[src/rtl/mac_column_sequencer.sv]
// Control sequencer for one column of a systolic MAC array: loads weights,
// streams activation vectors, drains the column and inserts error-compensation cycles.
module mac_column_sequencer #(
  parameter int ROWS = 4
) (
  input  logic                      clk,
  input  logic                      rst,
  input  logic                      start,
  input  logic [7:0]                vec_len,
  output logic                      busy,
  output logic                      done,
  output logic                      wt_load,
  output logic [$clog2(ROWS)-1:0]   wt_addr,
  input  logic                      act_valid,
  output logic                      act_ready,
  output logic                      mac_en,
  output logic                      psum_clear,
  input  logic                      mac_error,
  output logic                      comp_en,
  output logic                      out_valid,
  output logic [7:0]                err_count
);

  localparam int ROW_W = $clog2(ROWS);

  typedef enum logic [2:0] {IDLE, LOAD_W, STREAM, COMP, DRAIN, DONE} state_t;

  state_t            state, state_nxt, ret_state, ret_nxt;
  logic [7:0]        vec_len_q, acc_cnt;
  logic [ROW_W-1:0]  row_cnt;
  logic [ROWS-1:0]   tok;
  logic              ov_hold;
  logic              accept, last_acc, last_drain, err_evt, adv_out, job_go;

  function automatic logic [7:0] sat_inc8(input logic [7:0] v);
    return (v == 8'hFF) ? v : v + 8'd1;
  endfunction

  always_comb begin
    state_nxt  = state;
    ret_nxt    = ret_state;
    busy       = (state != IDLE);
    done       = 1'b0;
    wt_load    = 1'b0;
    wt_addr    = '0;
    act_ready  = 1'b0;
    mac_en     = 1'b0;
    psum_clear = 1'b0;
    comp_en    = 1'b0;
    accept     = 1'b0;
    last_acc   = 1'b0;
    last_drain = 1'b0;
    err_evt    = 1'b0;
    job_go     = 1'b0;
    case (state)
      IDLE: begin
        job_go = start && (vec_len != 8'd0);
        if (job_go) state_nxt = LOAD_W;
      end
      LOAD_W: begin
        wt_load = 1'b1;
        wt_addr = row_cnt;
        if (row_cnt == ROW_W'(ROWS - 1)) state_nxt = STREAM;
      end
      STREAM: begin
        act_ready  = 1'b1;
        accept     = act_valid;
        mac_en     = accept;
        psum_clear = accept;
        last_acc   = accept && (acc_cnt + 8'd1 == vec_len_q);
        err_evt    = mac_error;
        // On an error the compensation cycle returns to wherever this cycle would have gone
        if (mac_error) begin
          state_nxt = COMP;
          ret_nxt   = last_acc ? DRAIN : STREAM;
        end else begin
          state_nxt = last_acc ? DRAIN : STREAM;
        end
      end
      DRAIN: begin
        mac_en     = 1'b1;
        last_drain = (row_cnt == ROW_W'(ROWS - 2));
        err_evt    = mac_error;
        if (mac_error) begin
          state_nxt = COMP;
          ret_nxt   = last_drain ? DONE : DRAIN;
        end else begin
          state_nxt = last_drain ? DONE : DRAIN;
        end
      end
      COMP: begin
        comp_en   = 1'b1;
        state_nxt = ret_state;
      end
      DONE: begin
        done      = 1'b1;
        state_nxt = IDLE;
      end
      default: state_nxt = IDLE;
    endcase
  end

  // A result leaves row ROWS-1 when the advance carries a token from the second-to-last stage
  assign adv_out = mac_en && tok[ROWS-2];

  always_ff @(posedge clk) begin
    if (rst) begin
      state     <= IDLE;
      ret_state <= IDLE;
      vec_len_q <= 8'd0;
      acc_cnt   <= 8'd0;
      row_cnt   <= '0;
      tok       <= '0;
      err_count <= 8'd0;
      out_valid <= 1'b0;
      ov_hold   <= 1'b0;
    end else begin
      state     <= state_nxt;
      ret_state <= ret_nxt;
      if (job_go) begin
        vec_len_q <= vec_len;
        err_count <= 8'd0;
        tok       <= '0;
        acc_cnt   <= 8'd0;
        row_cnt   <= '0;
      end
      if (state == LOAD_W)
        row_cnt <= (row_cnt == ROW_W'(ROWS - 1)) ? '0 : row_cnt + ROW_W'(1);
      if (state == DRAIN)
        row_cnt <= last_drain ? '0 : row_cnt + ROW_W'(1);
      if (accept) acc_cnt <= acc_cnt + 8'd1;
      if (mac_en) tok <= {tok[ROWS-2:0], accept};
      if (err_evt) err_count <= sat_inc8(err_count);
      // A result finished on an errored cycle is held until compensation has folded in
      if (err_evt) begin
        out_valid <= 1'b0;
        ov_hold   <= adv_out;
      end else if (state == COMP) begin
        out_valid <= ov_hold;
        ov_hold   <= 1'b0;
      end else begin
        out_valid <= adv_out;
      end
    end
  end

endmodule
[config.mk]
export PLATFORM = ihp-sg13g2
export DESIGN_NAME = mac_column_sequencer
export DESIGN_NICKNAME = d
export VERILOG_FILES = /design/src/rtl/mac_column_sequencer.sv
export SDC_FILE = /design/constraint.sdc
export NUM_CORES = 1
export LEC_CHECK = 0
export BUFFER_PORTS_ARGS = -buffer_cell sg13g2_buf_2
export CELL_PAD_IN_SITES_DETAIL_PLACEMENT = 1
export CELL_PAD_IN_SITES_GLOBAL_PLACEMENT = 2
export CORE_AREA = 20 20 123 126
export CTS_CLUSTER_DIAMETER = 30
export CTS_CLUSTER_SIZE = 5
export DETAILED_ROUTE_END_ITERATION = 10
export DIE_AREA = 0 0 143 146
export PLACE_DENSITY_LB_ADDON = 0.1
export SETUP_SLACK_MARGIN = 0.05
export SLEW_MARGIN = 15
export SYNTH_ARGS = -nofsm -noshare
export SYNTH_HDL_FRONTEND = slang
export SYNTH_SLANG_ARGS = --single-unit
[constraint.sdc]
create_clock -name clk -period 1.4 [get_ports clk]
set_input_delay 0.28 -clock clk [delete_from_list [all_inputs] [get_ports clk]]
set_output_delay 0.28 -clock clk [all_outputs]
set_load 0.02 [all_outputs]
==> flow_results.org, run 1 <==
** Critical path
- Crit-path cells :: buf_1 > xor2_1 > nor3_1 > a22oi_1 > nor4_2 > a21o_1
- Data on the critical path is required at its endpoint by 1520 ps.
- Along the worst path, the maximum fanout reaches 5.
- Slowest cell on the critical path :: sg13g2_nor4_2
- Kind of end point of the critical path :: flop
- Setup Crit Path Kind :: reg -> reg
- STA classifies the critical path startpoint as a flop.
- Data on the critical path arrives at its endpoint at roughly 1400 ps.
- Together, buffers and inverters on the worst path number 1.
- CP peak stage delay :: 250 ps
- The kind of cell with the highest combined delay along the critical path is simple AND/OR/NAND/NOR gates.

** Routing
- Detailed routing placed a total of 80 microns of wire on Metal4.
- For this block, the initial DRC count from the detailed router was 60.
- Across all layers, the routed design uses approximately 2000 vias.
- Highest layer used for signal routing :: Metal4
- Routed length on Metal2 :: around 4.3 mm
- Final WL :: 8.34 mm
- Metal3 Routed Length :: 3.93 mm
- The first detailed-routing pass took 4 iterations.
- Antenna violation net count after detailed routing :: 0
- Dividing the detail-routed via count by the number of cells gives 5.58.
- Dividing the detail-routed wire length by the instance count gives 23.5 microns.
- After detailed routing, the number of remaining DRC violations is 0.

** Synthesis
- Average size of a mapped cell :: 15.4 sq um
- Summing every instance area after synthesis gives approximately 3900 sq um.
- Yosys warning count :: 1
- Count of different cell masters after synthesis :: 38
- Post-synthesis cell count :: 254
- Fraction of the yosys area taken by sequential cells :: a little under half
- FF+latch count, synth :: 37

** Place
- OpenSTA, run right after detailed placement, puts the worst setup slack at 57.0 ps.
- Quantity of I/O buffers inserted on ports :: 30
- Detailed placement ended at an HPWL of 6.45 mm.
- GP Congestion :: just over 0.5

** Clock tree
- In this run the number of H-tree levels came out at 3.
- The clock reaches the later pin of the worst-skew pair after between 200 and 250 ps.
- The clock drives 37 sinks.
- After clock tree synthesis, the flow added hold-fix buffers numbering 0.
- After clock tree synthesis, the clock-pin slew on the worst setup and hold paths is 50 ps.
- No sink is reached through more buffers than the 2 on the longest clock path.
- Cell chosen for the clock root :: sg13g2_buf_4
- TritonCTS clock tree :: built
- Number of buffers added by the clock tree synthesis step :: 9

** Die
- Number of top-level pins :: 31
- Initial core utilization :: 37.3%
- X dimension of the die :: 143 microns
- The die covers 20900 sq um.
- Num tapcells :: 0
- The die is 146 microns tall.
- CORE AREA :: 10500 sq um
- Count of standard-cell rows :: 27

** Global route
- In the global route stage, overall resource usage came out at approximately 5.7%.
- Pin count of the biggest net entering global routing :: 9
- The first global-routing pass estimated between 10 and 15 mm of wire.
- The initial antenna violation count came to 0.
- Overflow after GRT :: 0
- The via count of the first global-routing pass was around 2100.

** Hold path
- The tightest min-delay check is of the in -> reg type.

** STA
- For the pin with the worst max-slew slack, the measured transition is around 290 ps.
- Setup repair after global routing could not meet its margin everywhere.
- Slew Viols, Final :: 0
- Final worst hold slack :: 223 ps
- The max-fanout violation count is 0.
- Setup violations, final :: 0
- Worst-case headroom to the max-slew limit :: ~90%
- The worst path needs 1280 ps of the cycle, external delays included.
- The final critical path takes up 91.6% of the cycle.
- Clock tree skew after final layout :: 6.89 ps
- In the final timing run, aggregate negative setup slack is 0 ps.
- Maximum frequency from static timing analysis :: 780 MHz
- In the post-route analysis, the smallest setup slack over all paths is ~120 ps.
- The number of hold violations in the final report came to 0.

** Power and ir drop
- Static leakage :: between 300 and 400 nW
- Power Density :: 470 nW/um^2
- Peak supply drop :: 3.67 mV

** Run
- Max Cap Viol :: 0

** Cells and area
- For this run, the post-layout net count is 366.
- ANT cells :: 0
- Relative to the synthesized area, the layout overhead comes to 20.9%.
- Share of the core filled with cells in the final layout :: 45.2%
- Fillers :: 772
- In the final layout, flip-flops and latches occupy between 1500 and 2000 sq um.
- Of the cells placed in the final design, the portion with a size suffix greater than 1 is 16.1%.
- Area taken by multi-input logic gates :: 1910 sq um

** Run status
- The run finished with clean final reports.
-- layout by cell type, fill, tap and decap left out, types with 2 or more instances in the layout --
| cell | instances |
|---|---|
| sg13g2_a21o_1 | 4 |
| sg13g2_a21oi_1 | 31 |
| sg13g2_a21oi_2 | 2 |
| sg13g2_a221oi_1 | 3 |
| sg13g2_a22oi_1 | 7 |
| sg13g2_and2_1 | 6 |
| sg13g2_and3_1 | 2 |
| sg13g2_buf_1 | 29 |
| sg13g2_buf_2 | 30 |
| sg13g2_buf_4 | 9 |
| sg13g2_dfrbpq_1 | 34 |
| sg13g2_dfrbpq_2 | 3 |
| sg13g2_inv_1 | 15 |
| sg13g2_mux2_1 | 2 |
| sg13g2_nand2_1 | 26 |
| sg13g2_nand2b_1 | 8 |
| sg13g2_nand3_1 | 11 |
| sg13g2_nand3b_1 | 4 |
| sg13g2_nand4_1 | 3 |
| sg13g2_nor2_1 | 22 |
| sg13g2_nor2b_1 | 9 |
| sg13g2_nor3_1 | 8 |
| sg13g2_nor3_2 | 2 |
| sg13g2_nor4_1 | 4 |
| sg13g2_o21ai_1 | 18 |
| sg13g2_tiehi | 37 |
| sg13g2_xnor2_1 | 10 |
-- sequential cells by signal (all words and copies together), names as in the netlist, 2 cells and up --
name and cells:
acc_cnt 8, row_cnt 2, tok 3, state 3, vec_len_q 8, err_count 8
ret_state 3
-- layout make-up --
class                      count  share of cell area (%)
tie                           37                    5.67
sequential                    37                    38.4
multi-input combinational    194                    40.4
clock buffer                   9                    2.76
inverter                      14                    1.76
clock inverter                 3                   0.345
timing repair buffer          60                    10.7
-- cell usage after synthesis --
library cell | n | area share [%]
sg13g2_dfrbpq_1 | 37 | 46
sg13g2_a21oi_1 | 31 | 7.2
sg13g2_nand2_1 | 26 | 4.8
sg13g2_nor2_1 | 23 | 4.3
sg13g2_o21ai_1 | 18 | 4.2
sg13g2_inv_1 | 13 | 1.8
sg13g2_nand3_1 | 11 | 2.5
sg13g2_xnor2_1 | 10 | 3.7
sg13g2_nor2b_1 | 9 | 2.1
sg13g2_nand2b_1 | 8 | 1.9
sg13g2_nor3_1 | 8 | 1.9
sg13g2_a22oi_1 | 7 | 1.9
sg13g2_and2_1 | 7 | 1.6
sg13g2_a21o_1 | 4 | 1.3
sg13g2_nand3b_1 | 4 | 1.3
sg13g2_nor4_1 | 4 | 1.1
sg13g2_a221oi_1 | 3 | 1.1
sg13g2_buf_1 | 3 | 0.56
sg13g2_nand4_1 | 3 | 0.83
sg13g2_a21oi_2 | 2 | 0.74
sg13g2_and3_1 | 2 | 0.65
sg13g2_buf_4 | 2 | 0.74
sg13g2_buf_8 | 2 | 1.2
sg13g2_mux2_1 | 2 | 0.93
sg13g2_nor3_2 | 2 | 0.83
sg13g2_and4_1 | 1 | 0.37
sg13g2_and4_2 | 1 | 0.42
sg13g2_buf_2 | 1 | 0.23
sg13g2_inv_4 | 1 | 0.28
sg13g2_mux2_2 | 1 | 0.51
sg13g2_nand2_2 | 1 | 0.28
sg13g2_nand2b_2 | 1 | 0.37
sg13g2_nor4_2 | 1 | 0.56
sg13g2_or2_1 | 1 | 0.23
sg13g2_or3_1 | 1 | 0.32
sg13g2_or4_2 | 1 | 0.42
sg13g2_tiehi | 1 | 0.19
sg13g2_xor2_1 | 1 | 0.37
-- cells by family after synthesis --
family	synth area share, %
xor+xnor	4.08
flops	46.3
simple gates	26.7
other cells	0.185
buf+inv	4.82
compound gates	16.4
mux	1.44
-- final timing paths --
check | cells past startpoint | endpoint | start | slack, ps
worst max-delay path | 6 | state[2] | acc_cnt[2] | 120
worst min-delay path | 3 | vec_len_q[1] | vec_len[1] | 220
worst max register to register | 6 | state[2] | acc_cnt[2] | 120
worst min register to register | 2 | tok[2] | tok[1] | 290
-- per-stage QoR --
stage | std cells | total power [W] | cell area (sq um)
after floorplan | 290 | 0.00166 | 4180
after global placement | 332 | 0.00172 | 4490
after detailed placement | 332 | 0.00172 | 4490
after CTS | 347 | 0.00224 | 4670
after global routing | 354 | 0.00232 | 4740
final | 354 | 0.00222 | 4740
-- tightest hold or removal path, stage by stage --
cell and delay (ps):
sg13g2_buf_2 60, sg13g2_nand2_1 30, sg13g2_a21oi_1 50
-- metal layers --
layer / GRT usage, % / vias up
Metal3: 9.51 / 14
Metal1: - / 1077
Metal2: 13.8 / 884
Metal5: 0 / -
Metal4: 0 / 0
-- report_power, final --
group	switching (W)	internal, W
combinational	0.000141	0.0000851
clock	0.000265	0.000242
sequential	0.0000215	0.00147
total	0.000428	0.00180
-- what timing repair did --
| action | in CTS | in global routing |
|---|---|---|
| resized for setup | 5 | 2 |
| hold endpoints to repair | 0 | 0 |
| setup buffers | 3 | 8 |
| endpoints found under the setup margin | 3 | 10 |
| pin swaps | 1 | 2 |
Note: power is estimated with default switching activity, not from simulation.
==> inputs of run 2 (changes only) <==
==> constraint.sdc (replaced) <==
create_clock -name clk -period 1.4 [get_ports clk]
set_input_delay 0.28 -clock clk [delete_from_list [all_inputs] [get_ports clk]]
set_output_delay 0.28 -clock clk [all_outputs]
set_load 0.005 [all_outputs]
==> run 2 against run 1 <==
Net effect: fmax is 0.10% higher; worst setup slack better by 1.3 ps; clock skew is 2.1 ps lower; largest power group unchanged; largest cell class unchanged; clock-buffer cell count stayed put; critical path type unchanged; sequential share of layout area is 0.24 points higher; clock power is 2% lower; global-route usage is 0.16 points lower; critical path depth is 1 lower; total power is 0.94% lower; sequential power hardly changed; register-to-register slack hardly changed.
==> flow_results.org, run 2 (synthesis results as in run 1) <==
** Run status
- The flow ran to the end, and the final reports show no timing, DRC or antenna violations.

** Clock tree
- Buffer depth of the longest clock path :: 2
- Clock-pin slew was measured on the worst setup and hold paths at 40 ps.
- CTS H-tree depth :: 3
- Cell chosen for the clock root :: sg13g2_buf_4
- TritonCTS clock tree :: built
- Clock latency reported for the late side of the worst-skew pair :: 230 ps
- The number of clock buffers added by TritonCTS is 9.
- Sink Count :: 37

** Global route
- Pin count of the biggest net entering global routing :: 9
- Vias in the first global route :: 2074
- The initial antenna violation count was 0.
- Global-route wire length before repair :: ~13 mm
- Global routing finished with a remaining overflow of 0.
- For this run, the total global-route usage over all layers was measured as between 5 and 6%.

** Place
- HPWL after DPL :: 6.44 mm
- Before CTS, the worst setup slack after placement is 30.9 ps.
- Quantity of I/O buffers inserted on ports :: 30
- Instance count after placement with tap cells included :: 332
- The congestion estimate from routability-driven global placement came to 0.509.

** STA
- Setup violations, final :: 0
- Worst-case headroom to the max-slew limit :: about nine tenths
- Setup slack on the critical path of the routed design comes to 120 ps.
- The number of hold violations in the final report is 0.
- Clock tree skew after final layout :: 4.81 ps
- The number of max-slew violations in the final report is 0.
- Setup Total Neg Slack :: 0 ps
- Maximum frequency from static timing analysis :: 781 MHz
- Unrepaired setup endpoints after global routing :: yes
- Of the available clock period, the critical path in the final layout requires 91.5%.
- Pin slew with the least headroom to its limit :: between 200 and 300 ps
- The worst path needs 1280 ps of the cycle, external delays included.
- Pins over their fanout limit :: 0

** Die
- Num tapcells :: 0
- Initial core utilization :: 37.3%
- The core region is 10500 sq um.
- Pin placement for this block handled 31 I/O pins.
- Count of standard-cell rows :: 27
- Die outline height :: 146 microns
- The die is between 100 and 150 microns wide.
- The floorplan step defined a die boundary enclosing 20900 sq um.

** Cells and area
- In the layout the commonest cells are sg13g2_tiehi, sg13g2_dfrbpq_1, sg13g2_a21oi_1, sg13g2_buf_2, sg13g2_buf_1.
- Leaving out fill and tap cells, the most frequent cell in the layout is sg13g2_tiehi.
- Biggest registers after layout :: acc_cnt: 8 flops, err_count: 8 flops, vec_len_q: 8 flops
- The count of cells in the finished layout, fillers not included, comes to 352.
- The number of antenna diodes in the final layout is 0.
- Once layout is complete, the utilization of the core stands at 44.9%.
- Nets :: approximately 360
- Fraction of final layout cells with drive strength greater than 1 :: around 16%
- From synthesis to final layout, the design area changed by 20.2%.
- Fillers :: 771

** Routing
- The routed design uses 3.81 mm of Metal3 wire.
- The count of nets left with antenna violations once routing finished came out at 0.
- In the detailed route, the total length drawn on Metal4 is 68 microns.
- Via count :: slightly below 2000
- For this run, the detailed router's first-pass iteration total came to 4.
- After detailed routing, the number of remaining DRC violations is 0.
- After detailed routing, the average wire length per cell comes to 23.2 microns.
- First DRT Iteration DRCs :: approximately 100
- Final WL :: 8.15 mm
- Vias per cell :: between 5 and 6
- The detailed router put a total of roughly 4.3 mm of wire on Metal2.

** Critical path
- Slack of the worst reg-to-reg path :: roughly 120 ps
- Arr. time, crit path :: 1400 ps
- The number of cells on the worst reg-to-reg path is 5.
- The critical path is of the reg -> reg type.
- Capturing point of the worst reg2reg path :: state[2]
- For this design, the slowest cell found on the critical path is sg13g2_dfrbpq_1.
- Crit-path cells :: and4_2 > and3_1 > mux2_2 > nor4_2 > a21o_1
- Kind of end point of the critical path :: flop
- In this run the worst path has a maximum fanout of 5.
- Worst path buffer plus inverter count :: 0
- CP peak stage delay :: 240 ps
- The startpoint identified for the worst register-to-register timing path is acc_cnt[2].
- STA classifies the critical path startpoint as a flop.
- On the critical path the largest part of the delay comes from simple AND/OR/NAND/NOR gates.
- For the worst setup path, the data required time is 1520 ps.

** Power and ir drop
- Sequential Power Share :: 67.6%
- Dividing total power by cell area gives a power density of 468 nW/um^2.
- Across the VDD grid, the largest voltage drop is 8.25 mV.
- The clock network accounts for 22.7% of the total power.
- Internal power :: ~0.0018 W
- Proportion of total power due to net switching :: a little under a fifth
- Fraction of power consumed by combinational cells :: between 9 and 10%
- In this run the static leakage power is 343 nW.
- For this design the total switching power over the nets is between 0.0004 and 0.0005 W.

** Hold path
- Hold Path End :: err_count[0]
- Type of the tightest min-delay check :: in -> reg
- Cell depth of the worst min-delay path :: 2
- Startpoint of the most critical hold path :: rst

** Run
- Max Cap Viol :: 0
run 2: cell types whose count changed in the layout (fill, tap and decap cells not counted), sizes merged:
cell	before	now
buf	69	67
run 2: worst max-delay path by stage:
stage,to,depth (start not counted),from
floorplan,ret_state[2],5,acc_cnt[2]
global placement,acc_cnt[3],7,vec_len[7]
detailed placement,acc_cnt[7],7,vec_len[7]
CTS,acc_cnt[5],10,state[0]
global route,mac_en,6,state[2]
finish,state[2],5,acc_cnt[2]
run 2: cell type report:
type | instances | area (sq um) | area share [%]
clock buffers | 9 | 131 | 2.78
inverters | 14 | 83.5 | 1.77
flip-flops and latches | 37 | 1820 | 38.6
repair buffers | 58 | 477 | 10.1
clock inverters | 3 | 16.3 | 0.347
multi-input cells | 194 | 1910 | 40.6
tie cells | 37 | 269 | 5.71
run 2: timing repair:
action | 4_1_cts | 5_1_grt
hold endpoints to repair | 0 | 0
endpoints found under the setup margin | 3 | 11
hold buffers | 0 | 0
pin swaps | 1 | 3
gates resized for setup | 4 | 3
setup buffers | 4 | 6
run 2: power by group through the flow:
stage | registers, W | logic, W | clock network, W
6_report | 0.00149 | 0.000215 | 0.000499
3_3_place_gp | 0.00151 | 0.000206 | 0
4_1_cts | 0.00149 | 0.000210 | 0.000523
5_1_grt | 0.00149 | 0.000241 | 0.000568
3_5_place_dp | 0.00151 | 0.000207 | 0
2_1_floorplan | 0.00150 | 0.000152 | 0
run 2: metrics by stage:
stage	total power (W)	cell area (sq um)	hold slack [ps]
final	0.00220	4710	212
after global routing	0.00230	4710	202
after CTS	0.00222	4670	209
after detailed placement	0.00171	4490	295
after global placement	0.00171	4490	286
after floorplan	0.00165	4180	268
run 2: metal layers:
| metal | vias up | share of wire [%] | GRT usage [%] |
|---|---|---|---|
| Metal5 | - | 0 | 0 |
| Metal1 | 1075 | - | - |
| Metal4 | 0 | 0.83 | 0 |
| Metal3 | 16 | 47 | 9.20 |
| Metal2 | 840 | 52 | 13.4 |
==> inputs of run 3 (changes only) <==
--- a/config.mk
+++ b/config.mk
@@ -13,7 +13,7 @@
 export CTS_CLUSTER_SIZE = 5
 export DETAILED_ROUTE_END_ITERATION = 10
 export DIE_AREA = 0 0 143 146
-export PLACE_DENSITY_LB_ADDON = 0.1
+export PLACE_DENSITY = 0.79
 export SETUP_SLACK_MARGIN = 0.05
 export SLEW_MARGIN = 15
 export SYNTH_ARGS = -nofsm -noshare
==> run 3 against run 2 <==
Net effect: sequential cell count unchanged; worst setup slack better by 14 ps; register-to-register slack better by 40 ps.
==> flow_results.org, run 3 (synthesis results as in run 1) <==
** Routing
- Via count :: 1954
- For this run, the detailed router's first-pass iteration total came to 4.
- Routed length on Metal2 :: approximately 4.6 mm
- Remaining design rule violation count :: 0
- Antenna violation net count after detailed routing :: 0
- Dividing the detail-routed wire length by the instance count gives ~24 microns.
- Final WL :: 8.33 mm
- Detailed routing placed a total of 14 microns of wire on Metal4.
- In the routed layout, each cell is associated on average with a via count of 5.58.
- First DRT Iteration DRCs :: 80
- Wire segments on Metal3 add up to ~3.8 mm in the final route.

** Global route
- In the global route stage, Metal2 resource usage came out at 14.6%.
- Summed over all layers, the global routing overflow is 0.
- The via count of the first global-routing pass is 2135.
- Global-route track usage on Metal3 :: 9.37%
- Global routing consumed, on the Metal4 layer, 0% of the routing resources.
- Pin count of the biggest net entering global routing :: 9
- The initial antenna violation count came to 0.
- Total global routing track utilization :: 5.87%
- Most congested layer reported by global routing :: Metal2
- The first global-routing pass estimated between 10 and 15 mm of wire.

** STA
- Final period util :: 90.4%
- Setup violations, final :: 0
- At the pin with the least slew margin, the transition time is 240 ps.
- The number of max-slew violations in the final report was 0.
- Min setup slack post-route :: 134 ps
- Setup repair after global routing left no endpoint under its margin.
- The number of hold violations in the final report is 0.
- Post-route minimum period :: around 1300 ps
- In this run the tightest slew margin relative to its limit is 90.4%.
- Setup Total Neg Slack :: 0 ps
- Clock skew on the completed layout was measured at 3.79 ps.
- Based on the critical path, the design can be clocked at up to 790 MHz.
- Pins over their fanout limit :: 0

** Power and ir drop
- Across the VDD grid, the largest voltage drop is roughly 8.1 mV.
- For this design the static power due to leakage is roughly 340 nW.
- In this run the power density over the cells is 469 nW/um^2.

** Die
- For this configuration, the core starts out at a cell density of 37.3%.
- Floorplan die area :: 20900 sq um
- Count of standard-cell rows :: 27
- Die outline height :: ~150 microns
- X dimension of the die :: roughly 140 microns
- During I/O placement, the number of pins put on the boundary was 31.
- Num tapcells :: 0
- CORE AREA :: 10500 sq um

** Place
- Pre-CTS WS :: 3.26 ps
- Instance count after placement with tap cells included :: 332
- At the end of routability-driven placement, the weighted congestion stood at between 0.5 and 0.6.
- The wire-length estimate of the detail-placed layout is 6.63 mm.
- In this run the tool buffered the top-level ports with 30 buffer cells.

** Clock tree
- Buffer depth of the longest clock path :: 2
- The clock reaches the later pin of the worst-skew pair after roughly 230 ps.
- TritonCTS clock tree :: built
- Sink Count :: 37
- The tree is rooted in a sg13g2_buf_4.
- Clock transition at the register clock pins on the worst setup and hold paths after CTS :: 40 ps
- TritonCTS created 9 clock buffers.
- The H-tree was split into 3 levels.

** Cells and area
- Commonest non-fill, non-tap cell in the layout :: sg13g2_tiehi
- Final Non-Filler Cells :: 350
- The largest registers in the layout are acc_cnt: 8 flops, err_count: 8 flops, vec_len_q: 8 flops.
- In the final layout, the multi-input gates occupy about 1900 sq um.
- The filler cells instantiated in the layout total between 700 and 800.
- The number of antenna diodes in the final layout is 0.
- Sequential cell area :: 1820 sq um
- At the end of the flow, the number of nets in the layout was between 300 and 400.
- Cells with a size suffix above 1 make up between 10% and 20% of the layout.
- Area growth from synthesis to layout :: 20.5%
- Most used cells in the layout excluding fill and tap cells :: sg13g2_tiehi, sg13g2_buf_2, sg13g2_dfrbpq_1

** Critical path
- Setup Crit Path Kind :: reg -> out
- Startpoint class of the critical path :: flop
- Crit path max fanout :: 7
- STA puts the critical path data required time at 1120 ps.
- Kind of end point of the critical path :: output port
- STA puts the critical path data arrival time at 990 ps.

** Run
- Max-cap violations in this run came to 0.

** Hold path
- In this run the worst hold path is classified as in -> reg.

** Run status
- Run status :: complete, no violations
run 3: cell count changes in the layout (fill, tap and decap cells not counted):
cell             change
sg13g2_buf_1         -6
sg13g2_buf_2         +3
sg13g2_buf_4         +1
sg13g2_dfrbpq_1      -1
sg13g2_dfrbpq_2      +1
sg13g2_nor2_1        -2
sg13g2_nor2_2        +2
sg13g2_nor2b_1       -1
sg13g2_nor2b_2       +1
run 3: worst paths after layout:
kind,startpoint,to,slack (ps),depth (start not counted)
hold / removal,vec_len[4],vec_len_q[4],220,3
setup / recovery,state[1],mac_en,130,7
hold reg to reg,ret_state[1],ret_state[1],290,2
setup reg to reg,acc_cnt[3],state[2],160,5
run 3: power by group:
group	internal [W]	switching, W
clock network	0.000242	0.000268
logic	0.0000806	0.000130
registers	0.00147	0.0000205
total	0.00179	0.000419
run 3: repair_timing:
action	4_1_cts	5_1_grt
pin swaps	1	3
hold buffers	0	0
endpoints found under the setup margin	4	13
resized for setup	5	9
setup buffers	4	3
run 3: worst max-delay path: stages (launching register included):
cell	delay, ps
sg13g2_dfrbpq_2	230
sg13g2_buf_2	110
sg13g2_nand3_1	90
sg13g2_buf_2	110
sg13g2_inv_4	30
sg13g2_nor2_2	40
sg13g2_inv_2	70
sg13g2_buf_2	90
run 3: per-stage QoR:
stage,cell area (sq um),power [W],util [%],hold WS [ps]
after floorplan,4180,0.00165,-,268
after global placement,4490,0.00171,42.8,288
after detailed placement,4490,0.00171,42.8,288
after CTS,4670,0.00222,44.6,210
after global routing,4720,0.00230,45.0,205
final,4720,0.00221,45.0,221
run 3: final cells by class:
class                      instances  area share (%)
sequential                        37            38.6
multi-input combinational        194            40.8
tie                               37            5.69
clock inverter                     3           0.346
timing repair buffer              56            10.1
inverter                          14            1.77
clock buffer                       9            2.77
run 3: metal layers:
metal | vias to the layer above | part of all wire [%]
Metal5 | - | 0
Metal1 | 1069 | -
Metal2 | 881 | 55
Metal3 | 4 | 45
Metal4 | 0 | 0.17
